===== src/rtl/mem_seq_pkg.sv =====
// Shared definitions for the memory access sequencer: op encodings, FSM states and
// op classification helpers.
package mem_seq_pkg;

  localparam logic [2:0] OP_SB   = 3'b000;
  localparam logic [2:0] OP_SW   = 3'b001;
  localparam logic [2:0] OP_SH   = 3'b010;
  localparam logic [2:0] OP_LB   = 3'b011;
  localparam logic [2:0] OP_LW   = 3'b100;
  localparam logic [2:0] OP_LH   = 3'b101;
  localparam logic [2:0] OP_NONE = 3'b111;

  typedef enum logic [2:0] {
    StIdle,
    StRead,
    StCapture,
    StWrite,
    StDone
  } state_e;

  typedef enum logic [1:0] {
    ClsLoad,
    ClsStore,
    ClsRmw,
    ClsIllegal
  } op_class_e;

  function automatic op_class_e op_class(input logic [2:0] op);
    op_class_e cls;
    case (op)
      OP_LB, OP_LW, OP_LH: cls = ClsLoad;
      OP_SW:               cls = ClsStore;
      OP_SB, OP_SH:        cls = ClsRmw;
      default:             cls = ClsIllegal;
    endcase
    return cls;
  endfunction

  // Halfword ops need an even address, word ops a word-aligned one.
  function automatic logic misaligned(input logic [2:0] op, input logic [1:0] lsb);
    logic bad;
    case (op)
      OP_SH, OP_LH: bad = lsb[0];
      OP_SW, OP_LW: bad = (lsb != 2'b00);
      default:      bad = 1'b0;
    endcase
    return bad;
  endfunction

endpackage


===== src/rtl/mem_access_sequencer_if.sv =====
// Request/memory bus of the memory access sequencer; master is the control-unit side,
// slave is the sequencer.
interface mem_access_sequencer_if #(
  parameter int unsigned ADDR_W = 32
);

  logic              req_valid;
  logic              req_ready;
  logic [2:0]        req_op;
  logic [ADDR_W-1:0] req_addr;
  logic [ADDR_W-1:0] mem_addr;
  logic              mem_wr;
  logic [2:0]        size_sel;
  logic              mdr_load;
  logic              done;
  logic              err_align;

  modport master (
    output req_valid, req_op, req_addr,
    input  req_ready, mem_addr, mem_wr, size_sel, mdr_load, done, err_align
  );

  modport slave (
    input  req_valid, req_op, req_addr,
    output req_ready, mem_addr, mem_wr, size_sel, mdr_load, done, err_align
  );

endinterface


===== src/rtl/mem_wait_counter.sv =====
// Memory read-latency counter: loads MEM_LAT-1, decrements on request, flags zero.
module mem_wait_counter #(
  parameter int unsigned MEM_LAT = 1
) (
  input  logic clk,
  input  logic reset,
  input  logic load,
  input  logic dec,
  output logic zero
);

  localparam int unsigned CntW = $clog2(MEM_LAT) + 1;
  localparam logic [CntW-1:0] LoadVal = CntW'(MEM_LAT - 1);

  logic [CntW-1:0] cnt_q, cnt_d;

  always_comb begin
    cnt_d = cnt_q;
    if (load) begin
      cnt_d = LoadVal;
    end else if (dec && (cnt_q != '0)) begin
      cnt_d = cnt_q - 1'b1;
    end
  end

  always_ff @(posedge clk or posedge reset) begin
    if (reset) begin
      cnt_q <= '0;
    end else begin
      cnt_q <= cnt_d;
    end
  end

  assign zero = (cnt_q == '0);

endmodule


===== src/rtl/mem_access_sequencer.sv =====
// Multicycle sequencer issuing one memory access per control-unit request; sb/sh use
// read-modify-write. Define MEM_SEQ_ALIGN_CHECK_EN to reject misaligned accesses.
module mem_access_sequencer
  import mem_seq_pkg::*;
#(
  parameter int unsigned ADDR_W  = 32,
  parameter int unsigned MEM_LAT = 1
) (
  input  logic                   clk,
  input  logic                   reset,
  mem_access_sequencer_if.slave  bus
);

  state_e            state_q, state_d;
  logic [2:0]        op_q, op_d;
  logic [ADDR_W-1:0] addr_q, addr_d;
  logic              cnt_load, cnt_dec, cnt_zero;
  logic              mis;
  op_class_e         req_cls, cur_cls;

  assign req_cls = op_class(bus.req_op);
  assign cur_cls = op_class(op_q);

`ifdef MEM_SEQ_ALIGN_CHECK_EN
  logic err_q, err_d;

  assign mis = misaligned(bus.req_op, bus.req_addr[1:0]);

  always_comb begin
    err_d = err_q;
    if ((state_q == StIdle) && bus.req_valid) begin
      err_d = mis;
    end
  end

  always_ff @(posedge clk or posedge reset) begin
    if (reset) begin
      err_q <= 1'b0;
    end else begin
      err_q <= err_d;
    end
  end

  assign bus.err_align = (state_q == StDone) && err_q;
`else
  assign mis           = 1'b0;
  assign bus.err_align = 1'b0;
`endif

  always_comb begin
    state_d  = state_q;
    op_d     = op_q;
    addr_d   = addr_q;
    cnt_load = 1'b0;
    cnt_dec  = 1'b0;
    case (state_q)
      StIdle: begin
        if (bus.req_valid) begin
          op_d     = bus.req_op;
          addr_d   = bus.req_addr;
          cnt_load = 1'b1;
          if (mis || (req_cls == ClsIllegal)) begin
            state_d = StDone;
          end else if (req_cls == ClsStore) begin
            state_d = StWrite;
          end else begin
            state_d = StRead;
          end
        end
      end
      StRead: begin
        if (cnt_zero) begin
          state_d = (cur_cls == ClsLoad) ? StCapture : StWrite;
        end else begin
          cnt_dec = 1'b1;
        end
      end
      StCapture: state_d = StDone;
      // Address is held, so the read data stays valid for the merge during the write.
      StWrite:   state_d = StDone;
      StDone:    state_d = StIdle;
      default:   state_d = StIdle;
    endcase
  end

  always_ff @(posedge clk or posedge reset) begin
    if (reset) begin
      state_q <= StIdle;
      op_q    <= OP_NONE;
      addr_q  <= '0;
    end else begin
      state_q <= state_d;
      op_q    <= op_d;
      addr_q  <= addr_d;
    end
  end

  mem_wait_counter #(
    .MEM_LAT (MEM_LAT)
  ) u_wait (
    .clk   (clk),
    .reset (reset),
    .load  (cnt_load),
    .dec   (cnt_dec),
    .zero  (cnt_zero)
  );

  assign bus.req_ready = (state_q == StIdle);
  assign bus.mem_wr    = (state_q == StWrite);
  assign bus.mdr_load  = (state_q == StCapture);
  assign bus.done      = (state_q == StDone);
  assign bus.mem_addr  = addr_q;
  assign bus.size_sel  = op_q;

endmodule


===== src/flat_wrapper.sv =====
// flat-port wrapper written by rule: the top's interface ports become plain ports
module mem_access_sequencer_flat import mem_seq_pkg::*;
#(
  parameter int unsigned ADDR_W  = 32,
  parameter int unsigned MEM_LAT = 1
)
  (clk, reset, bus_req_valid, bus_req_op, bus_req_addr, bus_req_ready, bus_mem_addr, bus_mem_wr, bus_size_sel, bus_mdr_load, bus_done, bus_err_align);
  mem_access_sequencer_if #(.ADDR_W(ADDR_W)) bus_i ();
  input  logic clk;
  input  logic reset;
  input wire logic [$bits(bus_i.req_valid)-1:0] bus_req_valid;
  input wire logic [$bits(bus_i.req_op)-1:0] bus_req_op;
  input wire logic [$bits(bus_i.req_addr)-1:0] bus_req_addr;
  output wire logic [$bits(bus_i.req_ready)-1:0] bus_req_ready;
  output wire logic [$bits(bus_i.mem_addr)-1:0] bus_mem_addr;
  output wire logic [$bits(bus_i.mem_wr)-1:0] bus_mem_wr;
  output wire logic [$bits(bus_i.size_sel)-1:0] bus_size_sel;
  output wire logic [$bits(bus_i.mdr_load)-1:0] bus_mdr_load;
  output wire logic [$bits(bus_i.done)-1:0] bus_done;
  output wire logic [$bits(bus_i.err_align)-1:0] bus_err_align;
  assign bus_i.req_valid = bus_req_valid;
  assign bus_i.req_op = bus_req_op;
  assign bus_i.req_addr = bus_req_addr;
  assign bus_req_ready = bus_i.req_ready;
  assign bus_mem_addr = bus_i.mem_addr;
  assign bus_mem_wr = bus_i.mem_wr;
  assign bus_size_sel = bus_i.size_sel;
  assign bus_mdr_load = bus_i.mdr_load;
  assign bus_done = bus_i.done;
  assign bus_err_align = bus_i.err_align;
  mem_access_sequencer #(.ADDR_W(ADDR_W), .MEM_LAT(MEM_LAT)) u_core (.clk(clk), .reset(reset), .bus(bus_i));
endmodule

===== config.mk =====
export PLATFORM = ihp-sg13g2
export DESIGN_NAME = mem_access_sequencer_flat
export DESIGN_NICKNAME = d
export VERILOG_FILES = /design/src/rtl/mem_seq_pkg.sv /design/src/rtl/mem_access_sequencer_if.sv /design/src/rtl/mem_wait_counter.sv /design/src/rtl/mem_access_sequencer.sv /design/src/flat_wrapper.sv
export SDC_FILE = /design/constraint.sdc
export NUM_CORES = 1
export LEC_CHECK = 0
export BUFFER_PORTS_ARGS = -buffer_cell sg13g2_buf_2
export CAP_MARGIN = 20
export CORE_MARGIN = 22
export CORE_UTILIZATION = 51
export CTS_CLUSTER_SIZE = 7
export DETAILED_ROUTE_END_ITERATION = 10
export MAX_ROUTING_LAYER = Metal4
export PLACE_DENSITY_LB_ADDON = 0.1
export SYNTH_ARGS = -nofsm -noshare
export SYNTH_HDL_FRONTEND = slang
export SYNTH_SLANG_ARGS = --single-unit

===== constraint.sdc =====
create_clock -name clk -period 1.9 [get_ports clk]
set_input_delay 0.57 -clock clk [delete_from_list [all_inputs] [get_ports clk]]
set_output_delay 0.57 -clock clk [all_outputs]
set_load 0.1 [all_outputs]

==> results of run 1 <==
## worst max-delay path: stages (launching register included)
cell and delay, ns:
dfrbpq_1 0.27, inv_1 0.09, nor3_1 0.11, buf_2 0.24
## flip-flops by register name, summed over array words and instances, names as in the netlist
name and flops:
u_core.bus.size_sel 3, u_core.state_q 3, u_core.bus.mem_addr 32, u_core.u_wait.cnt_q 1
## path summary, 6_finish.rpt
path                            depth (start not counted)                                  end
worst min register to register                          2   u_core.bus.size_sel[0]$_DFFE_PP1P_
worst max register to register                          4  u_core.bus.mem_addr[23]$_DFFE_PP0P_
worst max-delay path                                    3                           bus_mem_wr
max in group asynchronous                               4  u_core.bus.mem_addr[23]$_DFFE_PP0P_
worst min-delay path                                    2   u_core.bus.size_sel[0]$_DFFE_PP1P_
min in group asynchronous                               2   u_core.bus.mem_addr[8]$_DFFE_PP0P_
## layout make-up
type	instances	area, um^2	share of cell area
clock inverter	1	5.44	0.00147
timing repair buffer	87	771	0.209
sequential	39	1910	0.517
tie	1	7.26	0.00196
clock buffer	9	131	0.0354
inverter	8	43.5	0.0118
multi-input combinational	58	826	0.223
## report_power, final
| part | total (mW) | switching, mW | internal, mW |
|---|---|---|---|
| Combinational | 2.23 | 1.69 | 0.540 |
| Clock | 0.346 | 0.171 | 0.175 |
| Sequential | 1.80 | 0.141 | 1.66 |
| Total | 4.37 | 2.00 | 2.37 |
## logic make-up (layout without fill, tap and decap cells)
family,count (synthesis),count (layout)
multiplexers,32,32
buffers and inverters,13,105
AO/OA/AOI/OAI,6,6
flip-flops,39,39
AND/OR/NAND/NOR,20,20
other,1,1
## synth_stat cells (all sizes together), types with 2 or more instances
| cell | n |
|---|---|
| nand4 | 2 |
| nor3 | 3 |
| dfrbpq | 39 |
| buf | 5 |
| a21oi | 2 |
| mux2 | 32 |
| o21ai | 3 |
| nand3 | 4 |
| nand2 | 6 |
| inv | 8 |
## routing by layer
metal / up-vias / share of wire
Metal2: 506 / 0.51
Metal1: 596 / -
Metal5: - / 0
Metal4: 0 / 0.0039
Metal3: 4 / 0.48
## through the flow
step | setup slack [ns] | utilization | cell area, um^2 | hold WS, ns | total power [mW]
2_1_floorplan | 0.0883 | - | 2880 | 0.259 | 3.66
3_3_place_gp | 0.582 | 0.662 | 3560 | 0.271 | 4.04
3_5_place_dp | 0.534 | 0.662 | 3560 | 0.275 | 4.07
4_1_cts | 0.398 | 0.687 | 3690 | 0.287 | 4.42
5_1_grt | 0.318 | 0.687 | 3690 | 0.306 | 4.53
6_report | 0.399 | 0.687 | 3690 | 0.286 | 4.37
==> run summary, run 1 <==
Outcome -> finished clean
Metal3 routed WL -> 2870 um
Starting Density -> 0.535
R2R setup slack -> 0.81 ns
Clock Tree Buf Depth -> 2
Critical path type -> reg2out
Worst path required time -> 1.33 ns
MaxCap Viol Count -> 0
Die Y -> 119 um
Synth Flop Type -> dfrbpq_1
GPL Wtd Cong -> 0.712
Slew margin rel. -> 0.909
RSZ-0062 raised after global routing -> no
GR Util Metal4 -> 0
Mux cell area share after synthesis -> 0.202
TAP cells -> 0
Post-synthesis compound-gate area fraction -> 0.0195
Post-synthesis xor/xnor area fraction -> 0
Avg WL per Cell -> 29.3 um
PortBufs -> 76
Metal3 Use GR -> 0.0962
Initial DRC Count -> 73
Count of cell types in the netlist -> 21
Aggregate global routing overflow -> 0
Post-synthesis cell area -> 2880 um^2
Die W -> 119 um
FF+latch count, synth -> 39
Root buffer cell -> buf_4
Setup tns final -> 0 ns
Post-DP HPWL -> 4990 um
Most frequent cells in the layout -> 77 x buf_2, 39 x dfrbpq_1, 32 x mux2_1
Origin of the worst setup path -> u_core.state_q[0]$_DFFE_PP0P_
Worst Min Path Start -> u_core.bus.size_sel[0]$_DFFE_PP1P_
Commonest non-fill, non-tap cell in the layout -> buf_2
Hold Vio Cnt, Final -> 0
Core region area -> 5380 um^2
Post-Syn Instances -> 111
Setup Viol. Count Final -> 0
Final period utilization -> 0.790
Via count -> 1,106
Max-slew violations -> 0
Cts bufs inserted -> 9
Max Clock Freq -> 666 MHz
Metal2 Use GR -> 0.144
CTS tree -> done
WL final -> 5940 um
Leading area contributor after synthesis -> dfrbpq_1
Nets -> 242
Filler cells -> 258
Tightest Hold Check Type -> reg2reg
Vias in the first global route -> 1,257
Maximum VDD drop -> 9290 uV
Simple-gate share of the synthesized area -> 0.0655
Top cells by area, synth -> dfrbpq_1 66%, mux2_1 20%, buf_8 2.5%
Register area share after synthesis -> 0.664
DRT antenna net count -> 0
Clk sinks -> 39
Setup Buffers After CTS -> 0
Synth Area per Inst -> 25.9 um^2
DR DRC count -> 0
Post-Syn Nets -> 149
Total GRT Usage -> 0.0817
H-tree levels -> 3
P_leak -> 128 nW
DRT Metal2 WL -> 3050 um
Final Critical Period -> 1.50 ns
Largest family of logic cells by synthesized area -> multiplexers
Dpl cells -> 193
Crit path DAT -> 0.93 ns
Initial DRT Pass Iterations -> 2
CTS hold repair buffers -> 0
Metal4 routed WL -> 23 um
Fraction of layout cells with a size suffix above 1 -> 0.433
Clk slew on worst S/H paths -> 0.04 ns
Largest net degree at the start of global routing -> 9
Via density -> 5.45
Synth-to-Final Area Change -> 28.3%
Non-Filler Instances -> 203
Worst Skew -> 0.00193 ns
Post-synth top area share -> 0.664
Post-CTS sizing -> 0
Grt peak-use layer -> Metal2
Crit. End Element -> primary output
Pwr dens -> 1180 nW/um^2
Max-fanout violation count -> 0
Die area -> 14,200 um^2
IO Pins -> 78
Slew @ Worst Pin -> 0.228 ns
First-pass GRT wire length -> 8700 um
Initial antenna violation count -> 0
Crit-path max FO -> 8
Worst skew pair latency -> 0.21 ns
Reg-to-reg startpoint -> u_core.state_q[0]$_DFFE_PP0P_
Rows -> 19
Synth warn -> 1
Setup crit start kind -> flip-flop
Antenna Cells -> 0
(Power assumes the default switching activity.)
==> run 2, diff against run 1 <==
--- a/config.mk
+++ b/config.mk
@@ -8,7 +8,7 @@
 export BUFFER_PORTS_ARGS = -buffer_cell sg13g2_buf_2
 export CAP_MARGIN = 20
 export CORE_MARGIN = 22
-export CORE_UTILIZATION = 51
+export CORE_UTILIZATION = 47
 export CTS_CLUSTER_SIZE = 7
 export DETAILED_ROUTE_END_ITERATION = 10
 export MAX_ROUTING_LAYER = Metal4
==> constraint.sdc (replaced) <==
create_clock -name clk -period 1.5 [get_ports clk]
set_input_delay 0.45 -clock clk [delete_from_list [all_inputs] [get_ports clk]]
set_output_delay 0.45 -clock clk [all_outputs]
set_load 0.1 [all_outputs]
==> run 2 against run 1 <==
- global-route usage about the same
- flip-flop and latch count unchanged
- worst setup slack lost 0.30 ns
- sequential share of layout area is 0.18 points lower
- non-clock buffer count unchanged
- clock power increased by 28%
- final cell count unchanged
- sequential power grew 27%
- core utilization fell by 5.6 points
- critical path type unchanged
==> run summary, run 2 (synthesized netlist as in run 1, its figures left out) <==
Outcome -> finished clean
Maximum VDD drop -> 11,300 uV (+21%)
Cts bufs inserted -> 9 (unchanged)
IO Pins -> 78 (unchanged)
Pre-CTS WS -> 0.291 ns (-0.244 ns)
Largest register FFs -> 32 (unchanged)
Rows -> 20 (+1)
CTS tree -> done
Total GRT Usage -> 0.0816 (about the same)
Setup Buffers After CTS -> 0 (unchanged)
DR DRC count -> 0 (unchanged)
RSZ-0062 raised after global routing -> no
Max Clock Freq -> 716 MHz
Clk sinks -> 39 (unchanged)
Slew margin rel. -> 0.908 (-0.000911)
Cell Chain, Critical Path -> inv_1 > nor3_2 > buf_2
Die Y -> 122 um (+2.6%)
Final core utilization -> 0.631 (-0.0564)
Nets -> 242 (unchanged)
Largest net degree at the start of global routing -> 9 (unchanged)
MaxCap Viol Count -> 0 (unchanged)
Most frequent cells in the layout -> 76 x buf_2, 39 x dfrbpq_1, 32 x mux2_1
Core region area -> 5880 um^2 (+9.3%)
Initial antenna violation count -> 0 (unchanged)
Hold Vio Cnt, Final -> 0 (unchanged)
GPL Wtd Cong -> 0.675 (-5.1%)
Worst Skew -> 0.00753 ns (+0.00560 ns)
Post-DP HPWL -> 4950 um (-0.68%)
P_leak -> 161 nW (+26%)
PortBufs -> 76 (unchanged)
DRT antenna net count -> 0 (unchanged)
Tightest Hold Check Type -> reg2reg
Max-slew violations -> 0 (unchanged)
Filler cells -> 291 (+13%)
Setup crit start kind -> flip-flop
Initial DRT Pass Iterations -> 4 (+2)
Final period utilization -> 0.932
Synth-to-Final Area Change -> 28.7%
Die area -> 15,000 um^2 (+5.3%)
Via density -> 5.41 (-0.63%)
Critical path type -> reg2out
Worst path required time -> 1.05 ns (-0.28 ns)
CTS hold repair buffers -> 0 (unchanged)
Aggregate global routing overflow -> 0 (unchanged)
Initial DRC Count -> 54 (-26%)
Crit. End Element -> primary output
Clk slew on worst S/H paths -> 0.04 ns (about the same)
Antenna Cells -> 0 (unchanged)
Slowest stage cell, crit path -> dfrbpq_1
Avg WL per Cell -> 29.8 um (+1.8%)
Die W -> 122 um (+2.6%)
Setup ws final -> 0.102 ns (-0.296 ns)
Worst stage delay on the critical path -> 0.29 ns (+0.02 ns)
Commonest non-fill, non-tap cell in the layout -> buf_2
Post-CTS sizing -> 0 (unchanged)
Setup tns final -> 0 ns (unchanged)
TAP cells -> 0 (unchanged)
Pwr dens -> 1500 nW/um^2 (+27%)
Family with the most delay on the worst path -> buffers and inverters
Crit-path max FO -> 8 (unchanged)
WL final -> 6050 um (+1.8%)
Fraction of layout cells with a size suffix above 1 -> 0.438 (+0.00493)
CP bufs+invs -> 2 (unchanged)
Worst skew pair latency -> 0.23 ns (+0.02 ns)
Max-fanout violation count -> 0 (unchanged)
Clock Tree Buf Depth -> 2 (unchanged)
Setup Viol. Count Final -> 0 (unchanged)
Slew @ Worst Pin -> 0.231 ns (+0.00228 ns)
H-tree levels -> 3 (unchanged)
Final Critical Period -> 1.40 ns
Starting Density -> 0.490 (-0.0456)
Root buffer cell -> buf_4
Via count -> 1,099 (-0.63%)
First-pass GRT wire length -> 8820 um (+1.4%)
Crit path DAT -> 0.95 ns (+0.02 ns)
Vias in the first global route -> 1,290 (+2.6%)
-- run 2: changes by cell type in the layout (fill, tap and decap cells not counted) --
cell,before,now
nor3_1,2,0
nor3_2,1,3
buf_2,77,76
buf_1,10,11
-- run 2: where the power goes --
part	internal, mW	switching [mW]
registers	2.10	0.183
clock network	0.222	0.221
logic	0.685	2.15
total	3.00	2.56
-- run 2: worst paths after layout --
kind	startpoint	end	slack [ns]	cells after the start
min	u_core.u_wait.cnt_q$_DFFE_PP0P_	u_core.u_wait.cnt_q$_DFFE_PP0P_	0.29	2
max in group asynchronous	reset	u_core.bus.mem_addr[28]$_DFFE_PP0P_	0.71	3
max	u_core.state_q[0]$_DFFE_PP0P_	bus_mem_wr	0.10	3
max reg2reg	u_core.state_q[0]$_DFFE_PP0P_	u_core.bus.mem_addr[12]$_DFFE_PP0P_	0.39	4
min reg2reg	u_core.u_wait.cnt_q$_DFFE_PP0P_	u_core.u_wait.cnt_q$_DFFE_PP0P_	0.29	2
min in group asynchronous	reset	u_core.bus.mem_addr[27]$_DFFE_PP0P_	0.67	3
-- run 2: layout make-up --
type	instances	area [um^2]	area share
inverter	8	43.5	0.0117
sequential	39	1910	0.515
timing repair buffer	87	769	0.208
tie	1	7.26	0.00196
clock inverter	1	5.44	0.00147
clock buffer	9	131	0.0352
multi-input combinational	58	840	0.227
-- run 2: through the flow --
stage / area [um^2] / power, mW / instances / hold WS [ns]
finish: 3710 / 5.56 / 203 / 0.288
global route: 3710 / 5.77 / 203 / 0.309
CTS: 3710 / 5.62 / 203 / 0.289
detailed placement: 3570 / 5.17 / 193 / 0.278
global placement: 3570 / 5.13 / 193 / 0.275
floorplan: 2890 / 4.64 / 111 / 0.259
-- run 2: tightest hold or removal path: stages, from the launching register on --
cell      delay (ns)
dfrbpq_1        0.18
inv_1           0.04
a21oi_1         0.03
-- run 2: layer usage --
| metal | wire length (um) | up-vias | GRT usage |
|---|---|---|---|
| Metal1 | - | 597 | - |
| Metal2 | 3270 | 491 | 0.148 |
| Metal3 | 2750 | 11 | 0.0928 |
| Metal4 | 29 | 0 | 0 |
| Metal5 | 0 | - | - |
